===== src/rtl/seg_pkg.sv =====
// Shared constants and types for the seven-segment frame decoder.
// Segment patterns are bits g..a; codes are the recovered 4-bit digit values.
package seg_pkg;

  localparam logic [6:0] SEG_0     = 7'h3F;
  localparam logic [6:0] SEG_1     = 7'h06;
  localparam logic [6:0] SEG_2     = 7'h5B;
  localparam logic [6:0] SEG_3     = 7'h4F;
  localparam logic [6:0] SEG_4     = 7'h66;
  localparam logic [6:0] SEG_5     = 7'h6D;
  localparam logic [6:0] SEG_6     = 7'h7D;
  localparam logic [6:0] SEG_7     = 7'h07;
  localparam logic [6:0] SEG_8     = 7'h7F;
  localparam logic [6:0] SEG_9     = 7'h6F;
  localparam logic [6:0] SEG_BLANK = 7'h00;

  localparam logic [3:0] CODE_BLANK = 4'hF;
  localparam logic [3:0] CODE_ERR   = 4'hE;

  typedef enum logic [1:0] {
    IDLE      = 2'd0,
    HAVE_ONES = 2'd1,
    HAVE_TENS = 2'd2
  } frame_state_e;

endpackage


===== src/rtl/seg_frame_decoder_if.sv =====
// Display bus plus recovered-frame outputs of the segment frame decoder.
// master = bus driver / consumer of results, slave = the decoder itself.
interface seg_frame_decoder_if;
  logic [7:0] seg_in;
  logic [3:0] tens;
  logic [3:0] ones;
  logic       tens_err;
  logic       ones_err;
  logic       frame_valid;
  logic       stale;

  modport master (
    output seg_in,
    input  tens, ones, tens_err, ones_err, frame_valid, stale
  );

  modport slave (
    input  seg_in,
    output tens, ones, tens_err, ones_err, frame_valid, stale
  );
endinterface


===== src/rtl/seg7_decode.sv =====
// Combinational seven-segment pattern to digit-code decoder.
// Blank maps to CODE_BLANK without error; unknown patterns map to CODE_ERR.
module seg7_decode
  import seg_pkg::*;
(
  input  logic [6:0] pattern_i,
  output logic [3:0] code_o,
  output logic       err_o
);

  always_comb begin
    code_o = CODE_ERR;
    err_o  = 1'b0;
    case (pattern_i)
      SEG_0:     code_o = 4'd0;
      SEG_1:     code_o = 4'd1;
      SEG_2:     code_o = 4'd2;
      SEG_3:     code_o = 4'd3;
      SEG_4:     code_o = 4'd4;
      SEG_5:     code_o = 4'd5;
      SEG_6:     code_o = 4'd6;
      SEG_7:     code_o = 4'd7;
      SEG_8:     code_o = 4'd8;
      SEG_9:     code_o = 4'd9;
      SEG_BLANK: code_o = CODE_BLANK;
      default: begin
        code_o = CODE_ERR;
        err_o  = 1'b1;
      end
    endcase
  end

endmodule


===== src/rtl/seg_frame_decoder.sv =====
// Recovers tens/ones digit codes from a multiplexed seven-segment bus,
// debouncing each bus value and pairing digits into complete frames.
//
// state     | meaning
// IDLE      | no digit pending
// HAVE_ONES | ones digit accepted, waiting for tens
// HAVE_TENS | tens digit accepted, waiting for ones
module seg_frame_decoder
  import seg_pkg::*;
#(
  parameter int unsigned STABLE_CYCLES = 2,
  parameter int unsigned TIMEOUT       = 16
)
(
  input  logic                clk,
  input  logic                rst_n,
  seg_frame_decoder_if.slave  bus
);

  localparam logic [3:0] RUN_MAX = 4'(STABLE_CYCLES);
  localparam logic [7:0] TO_MAX  = 8'(TIMEOUT);

  logic [7:0]   seg_q;
  logic [3:0]   run_q, run_d;
  logic         held_q, held_d;
  logic [7:0]   to_q, to_d;
  frame_state_e state_q, state_d;
  logic [3:0]   pend_ones_q, pend_ones_d, pend_tens_q, pend_tens_d;
  logic         pend_ones_err_q, pend_ones_err_d, pend_tens_err_q, pend_tens_err_d;
  logic [3:0]   tens_q, tens_d, ones_q, ones_d;
  logic         tens_err_q, tens_err_d, ones_err_q, ones_err_d;
  logic         fv_q, fv_d, stale_q, stale_d;

  logic [3:0]   dec_code;
  logic         dec_err;
  logic         changed, accept, timeout_hit, is_tens;

  seg7_decode u_dec (
    .pattern_i (seg_q[6:0]),
    .code_o    (dec_code),
    .err_o     (dec_err)
  );

  assign changed     = (bus.seg_in != seg_q);
  assign accept      = (run_q == RUN_MAX) && !held_q;
  assign timeout_hit = (to_q == TO_MAX);
  assign is_tens     = seg_q[7];

  // held_q blocks re-acceptance of a bus value that stays put.
  assign run_d  = changed ? 4'd1 : ((run_q == RUN_MAX) ? run_q : run_q + 4'd1);
  assign held_d = changed ? 1'b0 : (accept ? 1'b1 : held_q);
  assign to_d   = accept ? 8'd0 : (timeout_hit ? to_q : to_q + 8'd1);

  always_comb begin
    state_d         = state_q;
    pend_ones_d     = pend_ones_q;
    pend_ones_err_d = pend_ones_err_q;
    pend_tens_d     = pend_tens_q;
    pend_tens_err_d = pend_tens_err_q;
    tens_d          = tens_q;
    ones_d          = ones_q;
    tens_err_d      = tens_err_q;
    ones_err_d      = ones_err_q;
    fv_d            = 1'b0;
    stale_d         = stale_q;

    if (accept) begin
      stale_d = 1'b0;
      if (is_tens) begin
        if (state_q == HAVE_ONES) begin
          tens_d     = dec_code;
          tens_err_d = dec_err;
          ones_d     = pend_ones_q;
          ones_err_d = pend_ones_err_q;
          fv_d       = 1'b1;
          state_d    = IDLE;
        end else begin
          pend_tens_d     = dec_code;
          pend_tens_err_d = dec_err;
          state_d         = HAVE_TENS;
        end
      end else begin
        if (state_q == HAVE_TENS) begin
          tens_d     = pend_tens_q;
          tens_err_d = pend_tens_err_q;
          ones_d     = dec_code;
          ones_err_d = dec_err;
          fv_d       = 1'b1;
          state_d    = IDLE;
        end else begin
          pend_ones_d     = dec_code;
          pend_ones_err_d = dec_err;
          state_d         = HAVE_ONES;
        end
      end
    end else if (timeout_hit) begin
      stale_d = 1'b1;
      state_d = IDLE;
    end
  end

  always_ff @(posedge clk or negedge rst_n) begin
    if (!rst_n) begin
      seg_q           <= 8'h00;
      run_q           <= 4'd0;
      held_q          <= 1'b0;
      to_q            <= 8'd0;
      state_q         <= IDLE;
      pend_ones_q     <= CODE_BLANK;
      pend_ones_err_q <= 1'b0;
      pend_tens_q     <= CODE_BLANK;
      pend_tens_err_q <= 1'b0;
      tens_q          <= CODE_BLANK;
      ones_q          <= CODE_BLANK;
      tens_err_q      <= 1'b0;
      ones_err_q      <= 1'b0;
      fv_q            <= 1'b0;
      stale_q         <= 1'b0;
    end else begin
      seg_q           <= bus.seg_in;
      run_q           <= run_d;
      held_q          <= held_d;
      to_q            <= to_d;
      state_q         <= state_d;
      pend_ones_q     <= pend_ones_d;
      pend_ones_err_q <= pend_ones_err_d;
      pend_tens_q     <= pend_tens_d;
      pend_tens_err_q <= pend_tens_err_d;
      tens_q          <= tens_d;
      ones_q          <= ones_d;
      tens_err_q      <= tens_err_d;
      ones_err_q      <= ones_err_d;
      fv_q            <= fv_d;
      stale_q         <= stale_d;
    end
  end

  assign bus.tens        = tens_q;
  assign bus.ones        = ones_q;
  assign bus.tens_err    = tens_err_q;
  assign bus.ones_err    = ones_err_q;
  assign bus.frame_valid = fv_q;
  assign bus.stale       = stale_q;

endmodule

===== src/flat_wrapper.sv =====
// flat-port wrapper written by rule: the top's interface ports become plain ports
module seg_frame_decoder_flat import seg_pkg::*;
#(
  parameter int unsigned STABLE_CYCLES = 2,
  parameter int unsigned TIMEOUT       = 16
)
  (clk, rst_n, bus_seg_in, bus_tens, bus_ones, bus_tens_err, bus_ones_err, bus_frame_valid, bus_stale);
  seg_frame_decoder_if bus_i ();
  input  logic clk;
  input  logic rst_n;
  input wire logic [$bits(bus_i.seg_in)-1:0] bus_seg_in;
  output wire logic [$bits(bus_i.tens)-1:0] bus_tens;
  output wire logic [$bits(bus_i.ones)-1:0] bus_ones;
  output wire logic [$bits(bus_i.tens_err)-1:0] bus_tens_err;
  output wire logic [$bits(bus_i.ones_err)-1:0] bus_ones_err;
  output wire logic [$bits(bus_i.frame_valid)-1:0] bus_frame_valid;
  output wire logic [$bits(bus_i.stale)-1:0] bus_stale;
  assign bus_i.seg_in = bus_seg_in;
  assign bus_tens = bus_i.tens;
  assign bus_ones = bus_i.ones;
  assign bus_tens_err = bus_i.tens_err;
  assign bus_ones_err = bus_i.ones_err;
  assign bus_frame_valid = bus_i.frame_valid;
  assign bus_stale = bus_i.stale;
  seg_frame_decoder #(.STABLE_CYCLES(STABLE_CYCLES), .TIMEOUT(TIMEOUT)) u_core (.clk(clk), .rst_n(rst_n), .bus(bus_i));
endmodule

===== config.mk =====
export PLATFORM = asap7
export DESIGN_NAME = seg_frame_decoder_flat
export DESIGN_NICKNAME = d
export VERILOG_FILES = /design/src/rtl/seg_pkg.sv /design/src/rtl/seg_frame_decoder_if.sv /design/src/rtl/seg7_decode.sv /design/src/rtl/seg_frame_decoder.sv /design/src/flat_wrapper.sv
export SDC_FILE = /design/constraint.sdc
export NUM_CORES = 1
export LEC_CHECK = 0
export ABC_CLOCK_PERIOD_IN_PS = 460
export BUFFER_PORTS_ARGS = -buffer_cell BUFx4_ASAP7_75t_R
export CORE_UTILIZATION = 40
export CORNER = WC
export CTS_BUF_LIST = BUFx4_ASAP7_75t_R
export CTS_CLUSTER_SIZE = 20
export DETAILED_ROUTE_END_ITERATION = 7
export SLEW_MARGIN = 40
export SYNTH_ARGS = -nofsm -noshare
export SYNTH_HDL_FRONTEND = slang
export SYNTH_SLANG_ARGS = --single-unit

===== constraint.sdc =====
# times in ps, capacitances in fF
create_clock -name clk -period 460 [get_ports clk]
set_clock_uncertainty 5 [all_clocks]
set_input_delay 92 -clock clk [delete_from_list [all_inputs] [get_ports clk]]
set_output_delay 92 -clock clk [all_outputs]
set_load 10 [all_outputs]

===== asap7_excerpts/config.mk =====
# From asap7/config.mk (excerpt)
# A value set with ?= is a default, which the design's own settings replace.
export DONT_USE_CELLS          = *x1p*_ASAP7* *xp*_ASAP7*
export DONT_USE_CELLS          += SDF* ICG*
export IO_PLACER_H             ?= M4
export IO_PLACER_V             ?= M5
export PLACE_DENSITY ?= 0.60
export MIN_ROUTING_LAYER       ?= M2
export MIN_CLK_ROUTING_LAYER   ?= M4
export MAX_ROUTING_LAYER       ?= M7

===== asap7_excerpts/tech.lef =====
# From asap7/lef/asap7_tech_1x_201209.lef (excerpt)
LAYER M1
  TYPE ROUTING ;
  DIRECTION VERTICAL ;
  PITCH 0.036 ;
  WIDTH 0.018 ;
END M1
LAYER M2
  TYPE ROUTING ;
  DIRECTION HORIZONTAL ;
  WIDTH 0.018 ;
  PITCH 0.045 0.036 ;
END M2
LAYER M3
  TYPE ROUTING ;
  DIRECTION VERTICAL ;
  PITCH 0.036 ;
  WIDTH 0.018 ;
END M3
LAYER M4
  TYPE ROUTING ;
  DIRECTION HORIZONTAL ;
  PITCH 0.048 ;
  WIDTH 0.024 ;
END M4
LAYER M5
  TYPE ROUTING ;
  DIRECTION VERTICAL ;
  PITCH 0.048 ;
  WIDTH 0.024 ;
END M5
LAYER M6
  TYPE ROUTING ;
  DIRECTION HORIZONTAL ;
  PITCH 0.064 ;
  WIDTH 0.032 ;
END M6
LAYER M7
  TYPE ROUTING ;
  DIRECTION VERTICAL ;
  PITCH 0.064 ;
  WIDTH 0.032 ;
  TYPE ROUTING ;
  DIRECTION VERTICAL ;
END M7
# From asap7/lef/asap7sc7p5t_28_R_1x_220121a.lef (excerpt)
SITE asap7sc7p5t
  CLASS CORE ;
  SIZE 0.054 BY 0.270 ;
END asap7sc7p5t

===== asap7_excerpts/setRC.tcl =====
# From asap7/setRC.tcl (excerpt)
# kohm/um and fF/um, for estimates until the routed wires are extracted.
set_layer_rc -layer M2 -resistance 4.62311E-02 -capacitance 1.84542E-01
set_layer_rc -layer M3 -resistance 3.63251E-02 -capacitance 1.53955E-01
set_layer_rc -layer M4 -resistance 2.03083E-02 -capacitance 1.89434E-01
set_layer_rc -layer M5 -resistance 1.93005E-02 -capacitance 1.71593E-01
set_layer_rc -layer M6 -resistance 1.18619E-02 -capacitance 1.76146E-01
set_layer_rc -layer M7 -resistance 1.25311E-02 -capacitance 1.47030E-01
set_wire_rc -signal -resistance 3.23151E-02 -capacitance 1.73323E-01
set_wire_rc -clock -resistance 5.13971E-02 -capacitance 1.44549E-01

===== asap7_excerpts/cells.lib =====
/* Excerpt of the cell library that the flow read, with its values unchanged. Cells: for some kinds
   of gate, the type with the most instances after synthesis of the first run. It also covers part
   of the worst setup path after synthesis of the first run. Some of that path's arcs have their
   delay table, in full. Of an arc's conditions, only those that set its delay on the path are kept.
   Further tables are examples, with their first few index points only. All files have the units and
   conditions of the first. Other cells, attributes and tables are omitted. */
/* asap7/lib/NLDM/asap7sc7p5t_AO_RVT_SS_nldm_211120.lib.gz */
library (asap7sc7p5t_AO_RVT_SS_nldm_211120) {
  delay_model : table_lookup;
  capacitive_load_unit (1,ff);
  leakage_power_unit : "1pW";
  time_unit : "1ps";
  voltage_unit : "1V";
  input_threshold_pct_fall : 50;
  input_threshold_pct_rise : 50;
  nom_temperature : 100;
  nom_voltage : 0.63;
  output_threshold_pct_fall : 50;
  output_threshold_pct_rise : 50;
  slew_lower_threshold_pct_fall : 10;
  slew_lower_threshold_pct_rise : 10;
  slew_upper_threshold_pct_fall : 90;
  slew_upper_threshold_pct_rise : 90;
  operating_conditions (PVT_0P63V_100C) {
    process : 1;
    temperature : 100;
    voltage : 0.63;
  }
  lu_table_template (delay_template_7x7_x1) {
    variable_1 : input_net_transition;
    variable_2 : total_output_net_capacitance;
  }
  cell (AOI221x1_ASAP7_75t_R) {
    area : 0.20412;
    pin (Y) {
      direction : output;
      function : "(!A1 * !B1 * !C) + (!A1 * !B2 * !C) + (!A2 * !B1 * !C) + (!A2 * !B2 * !C)";
      max_capacitance : 46.08;
      timing () {
        related_pin : "B2";
        timing_sense : negative_unate;
        timing_type : combinational;
        when : "(A1 * !A2 * B1 * !C)";
        cell_rise (delay_template_7x7_x1) {
          index_1 ("5, 10, 20, 40, 80, 160, 320");
          index_2 ("0.72, 1.44, 2.88, 5.76, 11.52, 23.04, 46.08");
          values ( \
            "19.8131, 26.6843, 40.3533, 67.6215, 122.104, 231.032, 448.893", \
            "21.1696, 28.0516, 41.7298, 68.997, 123.482, 232.414, 450.276", \
            "23.5953, 30.5028, 44.1966, 71.4852, 125.926, 234.843, 452.708", \
            "27.7901, 35.1495, 48.9165, 76.1491, 130.557, 239.648, 457.473", \
            "33.4045, 42.3284, 57.9011, 85.5686, 140.203, 249.009, 466.919", \
            "40.1417, 51.5421, 70.4883, 103.305, 159.411, 267.899, 485.392", \
            "47.2801, 61.8121, 86.9466, 127.354, 193.436, 306.743, 524.036" \
          );
        }
      }
    }
    pin (A1) {
      direction : input;
      capacitance : 0.820883;
    }
    pin (A2) {
      direction : input;
      capacitance : 0.775728;
    }
    pin (B1) {
      direction : input;
      capacitance : 0.822134;
    }
    pin (B2) {
      direction : input;
      capacitance : 0.782233;
    }
    pin (C) {
      direction : input;
      capacitance : 0.816621;
    }
  }
}
/* asap7/lib/NLDM/asap7sc7p5t_INVBUF_RVT_SS_nldm_220122.lib.gz */
library (asap7sc7p5t_INVBUF_RVT_SS_nldm_211120) {
  cell (INVx1_ASAP7_75t_R) {
    area : 0.04374;
    leakage_power () {
      value : 707.158;
    }
    pin (Y) {
      direction : output;
      function : "!A";
      max_capacitance : 46.08;
    }
    pin (A) {
      direction : input;
      capacitance : 0.578766;
    }
  }
}
/* asap7/lib/NLDM/asap7sc7p5t_OA_RVT_SS_nldm_211120.lib.gz */
library (asap7sc7p5t_OA_RVT_SS_nldm_211120) {
  power_lut_template (power_template_7x7_x1) {
    variable_1 : input_transition_time;
    variable_2 : total_output_net_capacitance;
  }
  cell (OA21x2_ASAP7_75t_R) {
    area : 0.10206;
    leakage_power () {
      value : 2495.68;
    }
    pin (Y) {
      direction : output;
      function : "(A1 * B) + (A2 * B)";
      max_capacitance : 92.16;
      internal_power () {
        related_pin : "B";
        when : "(!A1 * A2)";
        rise_power (power_template_7x7_x1) {
          index_1 ("5, 10");
          index_2 ("1.44, 2.88");
          values ( \
            "0.137654, 0.143701", \
            "0.135728, 0.141562" \
          );
        }
      }
    }
    pin (A1) {
      direction : input;
      capacitance : 0.513005;
    }
    pin (A2) {
      direction : input;
      capacitance : 0.542924;
    }
    pin (B) {
      direction : input;
      capacitance : 0.531608;
    }
  }
}
/* asap7/lib/NLDM/asap7sc7p5t_SEQ_RVT_SS_nldm_220123.lib */
library (asap7sc7p5t_SEQ_RVT_SS_nldm_220123) {
  lu_table_template (delay_template_7x7) {
    variable_1 : input_net_transition;
    variable_2 : total_output_net_capacitance;
  }
  power_lut_template (passive_power_template_7x1) {
    variable_1 : input_transition_time;
  }
  cell (DFFASRHQNx1_ASAP7_75t_R) {
    area : 0.37908;
    leakage_power () {
      value : 4004.39;
    }
    pin (QN) {
      direction : output;
      function : "IQN";
      max_capacitance : 46.08;
      timing () {
        related_pin : "CLK";
        timing_sense : non_unate;
        timing_type : rising_edge;
        cell_fall (delay_template_7x7) {
          index_1 ("5, 10, 20, 40, 80, 160, 320");
          index_2 ("0.72, 1.44, 2.88, 5.76, 11.52, 23.04, 46.08");
          values ( \
            "80.3453, 89.6984, 103.894, 124.444, 157.11, 215.258, 327.35", \
            "82.1774, 91.5516, 105.75, 126.286, 158.988, 217.08, 329.112", \
            "85.879, 95.2297, 109.433, 129.978, 162.66, 220.817, 332.963", \
            "92.7843, 102.134, 116.347, 136.878, 169.595, 227.733, 339.94", \
            "103.8, 113.186, 127.4, 147.952, 180.674, 238.76, 350.848", \
            "119.48, 128.851, 143.06, 163.615, 196.357, 254.443, 366.515", \
            "141.763, 151.05, 165.217, 185.76, 218.484, 276.574, 388.898" \
          );
        }
      }
    }
    pin (CLK) {
      direction : input;
      capacitance : 0.433982;
      internal_power () {
        when : "(!D * !RESETN * !SETN * !QN)";
        rise_power (passive_power_template_7x1) {
          index_1 ("5, 10");
          values ( \
            "0.212268, 0.210696" \
          );
        }
      }
    }
    pin (D) {
      direction : input;
      capacitance : 0.527811;
    }
    pin (RESETN) {
      direction : input;
      capacitance : 0.704025;
    }
    pin (SETN) {
      direction : input;
      capacitance : 1.02641;
    }
    ff (IQN,IQNN) {
      clear : "!SETN";
      clocked_on : "CLK";
      next_state : "!D";
      preset : "!RESETN";
    }
  }
}
/* asap7/lib/NLDM/asap7sc7p5t_SIMPLE_RVT_SS_nldm_211120.lib.gz */
library (asap7sc7p5t_SIMPLE_RVT_SS_nldm_211120) {
  lu_table_template (delay_template_7x7_x1) {
    variable_1 : input_net_transition;
    variable_2 : total_output_net_capacitance;
  }
  cell (OR5x1_ASAP7_75t_R) {
    area : 0.11664;
    pin (Y) {
      direction : output;
      function : "(A) + (B) + (C) + (D) + (E)";
      max_capacitance : 46.08;
      timing () {
        related_pin : "E";
        timing_sense : positive_unate;
        timing_type : combinational;
        cell_fall (delay_template_7x7_x1) {
          index_1 ("5, 10, 20, 40, 80, 160, 320");
          index_2 ("0.72, 1.44, 2.88, 5.76, 11.52, 23.04, 46.08");
          values ( \
            "70.6392, 77.7301, 88.9244, 106.953, 137.914, 195.008, 306.718", \
            "71.802, 78.8959, 90.0949, 108.141, 139.049, 196.184, 307.888", \
            "73.7134, 80.7947, 91.9709, 110.042, 140.961, 198.074, 309.776", \
            "76.7967, 83.8743, 95.0801, 113.129, 144.065, 201.161, 312.884", \
            "81.9727, 89.0235, 100.183, 118.266, 149.24, 206.321, 318.036", \
            "88.1221, 95.5176, 107.078, 125.597, 156.849, 214.146, 325.878", \
            "95.083, 102.879, 114.881, 134.086, 166.15, 224.027, 336.241" \
          );
        }
      }
    }
    pin (A) {
      direction : input;
      capacitance : 0.483058;
    }
    pin (B) {
      direction : input;
      capacitance : 0.434739;
    }
    pin (C) {
      direction : input;
      capacitance : 0.433194;
    }
    pin (D) {
      direction : input;
      capacitance : 0.434474;
    }
    pin (E) {
      direction : input;
      capacitance : 0.47167;
    }
  }
}

; ---- Word level (Yosys, flattened, before mapping)
; Cells that the tools add are included.
[totals]
reg_bits = 45
latchBits = 0
ram_bits = 0
rom_bits = 0
out_inout_bits = 12
elab_cells = 79
n_memories = 0
[op_classes]
n_addsub = 2
n_mul = 0
div_mod_pow = 0
magnitude_cmp = 0
n_eq_ne = 18
shift = 0
muxes = 31
n_bitwise = 3
reduce_logical = 10
[ops]
columns = cell, count
row1 = $eq A7 B7 Y1 const B, 7
row2 = $pmux W4 S11, 1
row3 = $mux W4, 8
row4 = $mux W1, 16
row5 = $mux W8, 2
row6 = $eq A7 B3 Y1 const B, 2
row7 = $reduce_or A11 Y1, 1
row8 = $reduce_and A3 Y1, 3
row9 = $add A8 B1 Y8 const B, 1
row10 = $eq A8 B5 Y1 const B, 1
row11 = $mux W2, 4
row12 = $ne A8 B8 Y1, 1
row13 = $eq A7 B6 Y1 const B, 1
row14 = $logic_not A7 Y1, 1
row15 = $reduce_bool A2 Y1, 3
row16 = $add A4 B1 Y4 const B, 1
row17 = $eq A4 B2 Y1 const B, 1
row18 = $ne A2 B1 Y1 const B, 2
row19 = $not A1 Y1, 3
row20 = $eq A2 B1 Y1 const B, 1
row21 = $eq A2 B2 Y1 const B, 1
row22 = $ne A2 B2 Y1 const B, 1
row23 = $logic_and A1 B1 Y1, 1
row24 = $logic_not A1 Y1, 1

; ---- Logic depth before layout (Yosys ltp)
; Gate-level depths: netlist of the first run.
[logic_depth]
depth_word = 5
depth_mapped = 7
ltp_nobuf = 6

; ---- Modules after synthesis
; A second synthesis of the first run with hierarchy kept.
[hier_totals]
cells_unflattened = 251
area_unflattened_um2 = 36.640
[modules_own_cells]
columns = mod, instances, cells_each, area_per_inst_um2, seq_area_each_um2
row1 = seg_frame_decoder, 1, 210, 32.032, 17.059
row2 = seg7_decode, 1, 41, 4.607, 0.000

; ---- Worst setup path before layout of the first run
; Ideal clock, no wire load.
[synth_path]
kind = register to register
startpoint = reg u_core.seg_q[6]
endpoint = reg u_core.ones_q[1] (netlist: u_core.bus.ones[1])
setup_time_ps = 39.0
arrival_ps = 384.5
t_required_ps = 416.0
slack_ps = 31.6
path_stages_with_launch = 6
cell_sequence = DFFASRHQNx1 > XOR2x1 > OR5x1 > OA21x2 > OA211x2 > AOI221x1
[synth_between]
elab_chain_cells = 4
[synth_rtl]
columns = element, line
row1 = from (decl), seg_frame_decoder.sv:23  ; logic [7:0] seg_q;
row2 = from (signal assigned), seg_frame_decoder.sv:120  ; seg_q <= bus.seg_in;
row3 = "$eq A7 B7 Y1, or another cell as far along", seg7_decode.sv:14  ; case (pattern_i)
row4 = $pmux W4 S11 (*), seg7_decode.sv:14
row5 = $mux W4 (*), seg_frame_decoder.sv:83  ; if (state_q == HAVE_TENS) begin
row6 = $mux W4 (*), seg_frame_decoder.sv:69  ; if (is_tens) begin
row7 = to (signal assigned), seg_frame_decoder.sv:130  ; ones_q <= ones_d;
row8 = to (decl), seg_frame_decoder.sv:30  ; logic [3:0] tens_q, tens_d, ones_q, ones_d;
; Every way passes the cells marked *; elsewhere a longest branch is shown, timed or not. The select of a mux whose other input is x is not followed.
; A chain may end at the register's enable or synchronous reset.

; ---- Final worst setup path of the first run
[layout_path]
startpoint = reg u_core.seg_q[1]
endpoint = reg u_core.tens_q[2] (netlist: u_core.bus.tens[2])
[layout_between]
elab_chain_cells = 4
[layout_rtl]
columns = element, line
row1 = "$eq A7 B7 Y1, or another cell as far along", seg7_decode.sv:14
row2 = $pmux W4 S11 (*), seg7_decode.sv:14
row3 = $mux W4 (*), seg_frame_decoder.sv:70  ; if (state_q == HAVE_ONES) begin
row4 = $mux W4 (*), seg_frame_decoder.sv:69
row5 = to (signal assigned), seg_frame_decoder.sv:129  ; tens_q <= tens_d;
row6 = to (decl), seg_frame_decoder.sv:30
; Marks and branches as above.

; ---- Use of the excerpt's cells after synthesis of the first run
[synth_cell_usage]
columns = cell, count, total_area_um2
row1 = DFFASRHQNx1, 45, 17.059
row2 = INVx1, 29, 1.268
row3 = OA21x2, 16, 1.633
row4 = AOI221x1, 3, 0.612
row5 = OR5x1, 3, 0.350
row6 = types not in the excerpt (28), 136, 14.070
row7 = all cells, 232, 34.992

; ---- Slew, load and delay along the worst setup path after synthesis of the first run
; Ideal clock, no wire load.
[synth_path_start]
kind = register to register
launch_clk_at_ps = 0.0
[synth_path_arcs]
columns = cell, pins, edges, input_slew_ps, load_fF, arc_delay_ps, out_arrival_ps
row1 = DFFASRHQNx1, CLK to QN, rise to fall, 0.0, 4.65, 114.7, 114.7
row2 = XOR2x1, B to Y, fall to fall, 76.6, 0.47, 52.3, 166.9
row3 = OR5x1, E to Y, fall to fall, 29.0, 2.28, 88.7, 255.6
row4 = OA21x2, B to Y, fall to fall, 42.8, 0.92, 36.4, 292.0
row5 = OA211x2, C to Y, fall to fall, 15.3, 3.62, 67.6, 359.6
row6 = AOI221x1, B2 to Y, fall to rise, 35.5, 0.53, 24.9, 384.5
[synth_capture]
arrival_ps = 384.5
t_required_ps = 416.0
slack_ps = 31.6

==> qor.txt, run 1 <==
TritonCTS clock tree: done
Dominant cells by area after synthesis: DFFASRHQNx1 49%, XOR2x2 5.0%, OA21x2 4.7%
WHS: 4.28 ps
Initial Util: 41.0%
WL per Instance: 1.52 µm
Area occupied by multi-input gates: 15.7 µm²
Yosys reg bits: 45
XOR/XNOR Fraction of Synth Area: 6.00%
Yosys warning count: 1
Relative slew slack: 68.3%
Latest clock arrival within the worst-skew pair: 83 ps
Final Hold Fails: 0
Largest family of logic cells by synthesized area: simple AND/OR/NAND/NOR gates
Num CTS Buffers: 5
CTS clk-pin slew, worst paths: 40 ps
Clock power frac: 28.9%
Max-capacitance violation count: 0
Critical Path End Type: flip-flop
Status: completed
Share of cells above drive strength 1: 32.7%
Arrival @ worst endpoint: 494 ps
Tcrit/Tclk final: 96.4%
WL final: 573 µm
Via count: 2259
NumNets Final: 318
RSZ-0062 raised after global routing: no
Sequential Power Share: 46.8%
Synth area leader: DFFASRHQNx1
Area Overhead vs Synth: 20.9%
Max FO, Critical Path: 12
Vias in the first global route: 2063
Adder-cell share of the synthesized area: 0%
Pins Over Slew Limit: 0
Clk root buf: BUFx4
Post-CTS setup buffers: 0
N_diodes: 0
Peak VDD IR: 0.00146 V
Logic pwr share: 24.3%
GPL Wtd Cong: 0.534
Simple-Gate Fraction of Synth Area: 24.7%
Overflow after GRT: 0
Int Pwr: 117 µW
Initial drt markers: 29
Fmax: 2.25 GHz
CORE AREA: 85.3 µm²
Min-Delay Path Class: in -> async
Clock Path Buffers: 2
Synth Instances: 232
Switch Pwr: 56.5 µW
Full die area: 129 µm²
Power per Cell Area: 4120 mW/mm²
Worst-Margin Slew: 101 ps
Num rows: 34
Cell variety after synth: 33
Die Ht: 11.4 µm
Final min period: 443 ps
1st-pass router iterations: 2
Critical path class: reg -> reg
First-pass GRT wire length: 960 µm
CTS Sinks: 45
FF/Latch Area: 17.1 µm²
Largest net degree at the start of global routing: 46
GRT Total Usage: 5.85%
Required @ worst endpoint: 511 ps
I/O Buffers: 21
CTS Hold Buffers Added: 0
Top-Level Pins: 22
Synth top area share: 48.8%
Leak: 0.474 µW
CTS resizes: 0
Post-synthesis compound-gate area fraction: 14.3%
Layout fillers: 473
Sequential cell area fraction in the yosys report: 48.8%
Final setup fails: 0
Synthesized area: 35.0 µm²
CP Launch Type: flip-flop
Mean number of vias per cell: 5.99
H-tree Lvls: 2
Syn avg cell area: 0.151 µm²
Antenna viol nets, final: 0
HPWL after DPL: 430 µm
Final setup TNS: 0 ps
Drt drc: 0
Commonest non-fill, non-tap cells in the layout: 45 x DFFASRHQNx1, 45 x TIEHIx1, 29 x INVx1
Switch share: 32.4%
Die X: 11.4 µm
## through the flow
stage,util (%),cell area [µm²],setup WS (ps),power [µW],std cells
finish,49.6,42.3,16.5,174,377
global route,49.6,42.3,3.38,181,377
CTS,49.1,41.8,14.5,175,375
detailed placement,48.1,41.0,20.9,125,367
global placement,48.1,41.0,25.9,124,367
floorplan,-,36.9,31.6,116,276
## layout make-up
cell class                 instances  share of cell area [%]
clock inverter                     2                   0.414
multi-input combinational        147                    37.2
clock buffer                       6                    1.45
tap                               68                    4.69
inverter                          29                    3.00
timing repair buffer              35                    8.24
tie                               45                    4.65
sequential                        45                    40.3
## routing by layer
metal,GRT usage [%],vias up,routed length (µm),part of all wire [%]
M1,-,901,-,-
M2,13.9,1270,250,44
M7,0,-,0,0
M3,11.2,79,269,47
M6,0,0,0,0
M4,2.24,9,43,7.5
M5,1.42,0,10,1.7
## cell usage after synthesis
cell type,n
NAND3x1,1
AOI21x1,10
AND5x1,5
AND4x2,3
BUFx3,2
OR5x1,3
OA211x2,2
NOR2x1,5
AND4x1,12
OR3x1,8
AOI221x1,3
INVx1,29
AND3x1,14
BUFx6f,1
AND2x2,12
XOR2x1,1
OR4x1,2
XOR2x2,11
OR2x2,10
BUFx2,6
OAI21x1,3
AOI22x1,1
OA21x2,16
OR5x2,1
NAND2x1,14
XNOR2x2,1
AO22x1,1
AO21x1,6
OA31x2,1
OR4x2,1
TIEHIx1,1
BUFx4f,1
DFFASRHQNx1,45
## worst max-delay path: stages, from the launching register on
cell and delay (ps):
DFFASRHQNx1 117, NOR2x1 52, OA211x2 61, AOI22x1 34, AND4x2 89, OA31x2 56
## flip-flops by register name, summed over array words and instances, names as in the netlist
register                cells
u_core.bus.frame_valid      1
u_core.bus.ones             4
u_core.bus.ones_err         1
u_core.bus.stale            1
u_core.bus.tens             4
u_core.bus.tens_err         1
u_core.held_q               1
u_core.pend_ones_err_q      1
u_core.pend_ones_q          4
u_core.pend_tens_err_q      1
u_core.pend_tens_q          4
u_core.run_q                4
u_core.seg_q                8
u_core.state_q              2
u_core.to_q                 8
## cell families (layout without fill, tap and decap cells)
family | Yosys count | count (layout)
XOR/XNOR | 13 | 13
buffers and inverters | 39 | 72
AO/OA/AOI/OAI | 43 | 43
other | 1 | 45
AND/OR/NAND/NOR | 91 | 91
flip-flops | 45 | 45
## final timing paths
path	startpoint	endpoint	slack (ps)	depth (start not counted)
setup / recovery	u_core.seg_q[1]	u_core.bus.tens[2]	17	5
hold / removal	rst_n	u_core.bus.stale	4	1
setup reg to reg	u_core.seg_q[1]	u_core.bus.tens[2]	17	5
hold reg to reg	u_core.bus.tens[0]	u_core.bus.tens[0]	90	1
max in group asynchronous	rst_n	u_core.pend_ones_q[2]	310	3
min in group clk	bus_seg_in[2]	u_core.seg_q[2]	12	1
## power by group through the flow
stage / Clock (µW) / Combinational [µW] / Sequential (µW)
finish: 50.4 / 42.4 / 81.6
global route: 53.9 / 44.7 / 82.4
CTS: 51.6 / 41.5 / 81.6
detailed placement: 0 / 41.4 / 83.5
global placement: 0 / 41.1 / 83.4
floorplan: 0 / 31.8 / 83.9
Note: power is estimated with default switching activity, not from simulation.
==> run 2, diff against run 1 <==
Settings changed: SETUP_SLACK_MARGIN set to 40.0.
==> qor.txt, run 2 (synthesized netlist as in run 1, its figures left out) <==
Leak: 0.496 µW (+4.7%)
Top-Level Pins: 22 (unchanged)
Final min period: 423 ps (-20.3 ps)
Final Hold Fails: 0 (unchanged)
Status: completed
Pins Over Slew Limit: 0 (unchanged)
Peak VDD IR: 0.00175 V (+20%)
CTS clk-pin slew, worst paths: 40 ps (about the same)
HPWL after DPL: 440 µm (+2.4%)
Layout fillers: 465 (-1.7%)
Post-DP Area: 41.1 µm² (+0.21%)
Via count: 2343 (+3.7%)
Share of cells above drive strength 1: 38.0% (+5.3 points)
Area Overhead vs Synth: 25.0%
WL per Instance: 1.54 µm (+1.3%)
Clock power frac: 27.5% (-1.4 points)
WL final: 611 µm (+6.6%)
Final setup fails: 0 (unchanged)
Int Pwr: 116 µW (-1.0%)
Busiest grt layer: M2
H-tree Lvls: 2 (unchanged)
GRT Total Usage: 6.11% (+0.26 points)
Drt drc: 0 (unchanged)
GPL Wtd Cong: 0.530 (-0.73%)
I/O Buffers: 21 (unchanged)
Fin area: 43.7 µm² (+3.4%)
Top flop regs: u_core.seg_q (8), u_core.to_q (8)
Die Ht: 11.4 µm (unchanged)
Worst-Margin Slew: 189 ps (+87.8 ps)
Clk root buf: BUFx4
Fmax: 2.36 GHz (+4.8%)
Logic pwr share: 26.1% (+1.8 points)
Sequential Power Share: 46.4% (-0.4 points)
Num rows: 34 (unchanged)
CORE AREA: 85.3 µm² (unchanged)
Power per Cell Area: 3990 mW/mm² (-3.3%)
Max-capacitance violation count: 0 (unchanged)
M2 Use GR: 13.9% (+0.056 points)
TritonCTS clock tree: done
Commonest non-fill, non-tap cells in the layout: 45 x DFFASRHQNx1, 45 x TIEHIx1, 28 x INVx1
Arrival @ worst endpoint: 471 ps (-23 ps)
Switch share: 33.0% (+0.61 points)
1st-pass router iterations: 2 (unchanged)
Mean number of vias per cell: 5.90 (-1.5%)
M3 Track Usage GR: 12.3% (+1.1 points)
Initial drt markers: 15 (-48%)
NumNets Final: 338 (+6.3%)
Overflow after GRT: 0 (unchanged)
CP Launch Type: flip-flop
Vias in the first global route: 2217 (+7.5%)
Critical Path End Type: flip-flop
Clock Path Buffers: 2 (unchanged)
Tcrit/Tclk final: 92.0% (-4.4 points)
Switch Pwr: 57.5 µW (+1.8%)
N_diodes: 0 (unchanged)
CTS Sinks: 45 (unchanged)
Min-Delay Path Class: in -> reg
Grt M4 use: 2.01% (-0.22 points)
Initial Util: 41.0% (unchanged)
Power after layout: 174 µW (about the same)
Final setup TNS: 0 ps (unchanged)
Die X: 11.4 µm (unchanged)
Antenna viol nets, final: 0 (unchanged)
Largest net degree at the start of global routing: 46 (unchanged)
Critical path class: reg -> reg
RSZ-0062 raised after global routing: yes
WHS: 11.9 ps (+7.61 ps)
Num CTS Buffers: 5 (unchanged)
Place WS: 18.6 ps (-2.38 ps)
Slack of the critical path: 36.8 ps (+20.3 ps)
First-pass GRT wire length: 1010 µm (+4.9%)
Relative slew slack: 40.9% (-27 points)
Required @ worst endpoint: 508 ps (-3 ps)
Max FO, Critical Path: 6 (-6)
Full die area: 129 µm² (unchanged)
Latest clock arrival within the worst-skew pair: 83 ps (about the same)
-- run 2: power groups by stage --
stage / registers, µW / clock network [µW] / logic (µW)
after detailed placement: 83.5 / 0 / 41.5
after global routing: 81.7 / 51.9 / 48.4
final: 80.9 / 47.9 / 45.5
after CTS: 81.4 / 49.1 / 42.8
after floorplan: 83.9 / 0 / 31.8
after global placement: 83.3 / 0 / 41.3
-- run 2: layout make-up --
class	count	area, µm²	area share, %
tie	45	1.97	4.50
tap	68	1.98	4.53
inverter	29	1.28	2.93
clock inverter	3	0.219	0.500
sequential	45	17.1	39.0
multi-input combinational	148	16.1	36.7
timing repair buffer	54	4.64	10.6
clock buffer	5	0.510	1.17
-- run 2: repair_timing --
item / 4_1_cts / 5_1_grt
hold buffers: 0 / 0
gates resized for setup: 0 / 6
endpoints found under the setup margin: 16 / 22
pin swaps: 3 / 13
setup buffers: 8 / 12
cloned: 0 / 1
-- run 2: final timing paths --
| check | startpoint | to | slack [ps] | cells after the start |
|---|---|---|---|---|
| max | u_core.seg_q[3] | u_core.bus.ones[1] | 37 | 5 |
| min | bus_seg_in[2] | u_core.seg_q[2] | 12 | 1 |
| max reg2reg | u_core.seg_q[3] | u_core.bus.ones[1] | 37 | 5 |
| min reg2reg | u_core.bus.tens[1] | u_core.bus.tens[1] | 90 | 1 |
| max in group asynchronous | rst_n | u_core.bus.ones[2] | 320 | 1 |
| min in group asynchronous | rst_n | u_core.to_q[4] | 27 | 1 |
-- run 2: through the flow --
| stage | cells | utilization, % |
|---|---|---|
| after floorplan | 276 | - |
| after global placement | 368 | 48.2 |
| after detailed placement | 368 | 48.2 |
| after CTS | 384 | 49.8 |
| after global routing | 397 | 51.3 |
| final | 397 | 51.3 |
-- run 2: layer usage --
| metal | wire, µm | part of all wire (%) |
|---|---|---|
| M2 | 247 | 40 |
| M3 | 303 | 50 |
| M4 | 46 | 7.5 |
| M5 | 13 | 2.1 |
| M6 | 0 | 0 |
| M7 | 0 | 0 |
-- run 2: worst max-delay path: stages (launching register included) --
cell and delay (ps):
DFFASRHQNx1 131, XOR2x1 51, OR5x1 78, OA21x2 34, OA211x2 67, AOI221x1 26
==> run 3, diff against run 2 <==
Settings changed: CELL_PAD_IN_SITES_DETAIL_PLACEMENT set to 1, CELL_PAD_IN_SITES_GLOBAL_PLACEMENT set to 2, CORE_ASPECT_RATIO set to 1.4, CORE_UTILIZATION 40 to 43, PLACE_DENSITY_LB_ADDON set to 0.1.
==> qor.txt, run 3 (synthesized netlist as in run 1, its figures left out) <==
N_diodes: 0 (unchanged)
Worst-Margin Slew: 89.8 ps (-99.5 ps)
Critical path class: reg -> reg
Clock Path Buffers: 2 (unchanged)
Int Pwr: 117 µW (+0.82%)
WL per Instance: 1.76 µm (+14%)
Mean number of vias per cell: 5.89 (-0.21%)
CP Launch Type: flip-flop
Critical Path End Type: flip-flop
Via count: 2397 (+2.3%)
Top flop regs: u_core.seg_q (8), u_core.to_q (8)
Slack of the critical path: 38.9 ps (+2.05 ps)
Power per Cell Area: 3920 mW/mm² (-1.6%)
Num CTS Buffers: 5 (unchanged)
Initial Util: 44.0% (+2.9 points)
Switch Pwr: 56.9 µW (-1.1%)
DRT M2 WL: 248 µm (+0.40%)
GPL Wtd Cong: 0.532 (+0.34%)
Final Hold Fails: 0 (unchanged)
Status: completed
Post-DP Area: 41.6 µm² (+1.1%)
TritonCTS clock tree: done
Max stage delay on crit path: 99 ps (-32 ps)
Tcrit/Tclk final: 91.5% (-0.45 points)
Latest clock arrival within the worst-skew pair: 82 ps (about the same)
CTS clk-pin slew, worst paths: 37 ps (-4 ps)
Initial drt markers: 34 (+19)
Relative slew slack: 72.0% (+31 points)
Full die area: 122 µm² (-5.4%)
Slowest CP cell: DFFASRHQNx1
Switch share: 32.6% (-0.43 points)
Die X: 9.62 µm (-15%)
Overflow after GRT: 0 (unchanged)
First-pass GRT wire length: 1160 µm (+15%)
CORE AREA: 79.6 µm² (-6.6%)
Clk root buf: BUFx4
Logic pwr share: 27.9% (+1.8 points)
WHS: 14.3 ps (+2.44 ps)
Inst Count DP: 380 (+3.3%)
Crit-path cells: BUFx6f -> XOR2x1 -> OR5x1 -> OA21x2 -> OA211x2 -> AOI221x1
Layout fillers: 575 (+24%)
Finished Layout Cells: 407 (+2.5%)
Area Overhead vs Synth: 27.2%
Clock power frac: 26.0% (-1.5 points)
Die Ht: 12.7 µm (+12%)
Num rows: 39 (+15%)
Peak VDD IR: 0.00161 V (-8.2%)
Arrival @ worst endpoint: 468 ps (-2 ps)
NumNets Final: 338 (unchanged)
Final setup fails: 0 (unchanged)
H-tree Lvls: 2 (unchanged)
Min-Delay Path Class: in -> reg
Fin area: 44.5 µm² (+1.8%)
Place WS: 17.9 ps (-0.615 ps)
Commonest non-fill, non-tap cells in the layout: 45 x DFFASRHQNx1, 45 x TIEHIx1, 28 x INVx1
1st-pass router iterations: 3 (+1)
Worst Path Buf+Inv: 1 (+1)
Largest net degree at the start of global routing: 46 (unchanged)
Final min period: 421 ps (-2.05 ps)
Cell family with most CP delay: compound AO/OA/AOI/OAI gates
Pins Over Slew Limit: 0 (unchanged)
Final setup TNS: 0 ps (unchanged)
Sequential Power Share: 46.2% (-0.2 points)
GRT Total Usage: 7.64% (+1.5 points)
Antenna viol nets, final: 0 (unchanged)
Drt drc: 0 (unchanged)
Max FO, Critical Path: 7 (+1)
Fmax: 2.37 GHz (+0.49%)
Max-capacitance violation count: 0 (unchanged)
Vias in the first global route: 2397 (+8.1%)
RSZ-0062 raised after global routing: yes
Share of cells above drive strength 1: 38.0% (unchanged)
HPWL after DPL: 530 µm (+21%)
CTS Sinks: 45 (unchanged)
M3 routed WL: 416 µm (+37%)
I/O Buffers: 21 (unchanged)
Leak: 0.509 µW (+2.5%)
Required @ worst endpoint: 507 ps (about the same)
Top-Level Pins: 22 (unchanged)
WL final: 716 µm (+17%)
M4 wire len: 35 µm (-24%)
[run 3: repair_timing]
| action | in CTS | in global routing |
|---|---|---|
| hold buffers | 0 | 1 |
| setup buffers | 8 | 7 |
| setup endpoints to repair | 21 | 17 |
| endpoints found under the hold margin | 0 | 2 |
| gates cloned | 1 | 0 |
| resized for setup | 3 | 2 |
| pin swaps | 2 | 2 |
[run 3: power by group through the flow]
stage	sequential (µW)	combinational (µW)	clock, µW
finish	80.6	48.6	45.3
global route	81.7	51.1	49.3
CTS	81.3	44.5	46.6
detailed placement	83.6	42.7	0
global placement	83.4	41.8	0
floorplan	83.9	31.8	0
[run 3: routing by layer]
layer	part of all wire, %	track usage, %	vias to the layer above
M7	0	0	-
M6	0	0	0
M5	2.1	2.06	0
M4	4.9	2.07	17
M3	58	18.1	68
M2	35	14.5	1368
M1	-	-	944
[run 3: area by class of cell]
| class | instances | area, µm² | area share (%) |
|---|---|---|---|
| Tap cell | 78 | 2.27 | 5.11 |
| Multi-Input combinational cell | 148 | 16.1 | 36.2 |
| Clock buffer | 5 | 0.510 | 1.15 |
| Tie cell | 45 | 1.97 | 4.42 |
| Clock inverter | 3 | 0.175 | 0.393 |
| Timing Repair Buffer | 54 | 5.15 | 11.6 |
| Sequential cell | 45 | 17.1 | 38.3 |
| Inverter | 29 | 1.28 | 2.88 |
[run 3: final timing paths]
| check | startpoint | to | slack [ps] | cells after the start |
|---|---|---|---|---|
| worst max-delay path | u_core.seg_q[3] | u_core.bus.ones[1] | 39 | 6 |
| worst min-delay path | bus_seg_in[0] | u_core.seg_q[0] | 14 | 1 |
| worst max register to register | u_core.seg_q[3] | u_core.bus.ones[1] | 39 | 6 |
| worst min register to register | u_core.bus.tens[0] | u_core.bus.tens[0] | 93 | 1 |
| max in group asynchronous | rst_n | u_core.bus.tens[3] | 346 | 3 |
| min in group asynchronous | rst_n | u_core.bus.tens[1] | 19 | 2 |
[run 3: worst register-to-register path: stages, from the launching register on]
cell	delay, ps
DFFASRHQNx1	99
BUFx6f	40
XOR2x1	38
OR5x1	76
OA21x2	35
OA211x2	72
AOI221x1	28
[run 3: per-stage QoR]
step / power (µW) / util (%)
after floorplan: 116 / -
after global placement: 125 / 52.2
after detailed placement: 126 / 52.2
after CTS: 172 / 54.4
after global routing: 182 / 55.9
final: 175 / 55.9
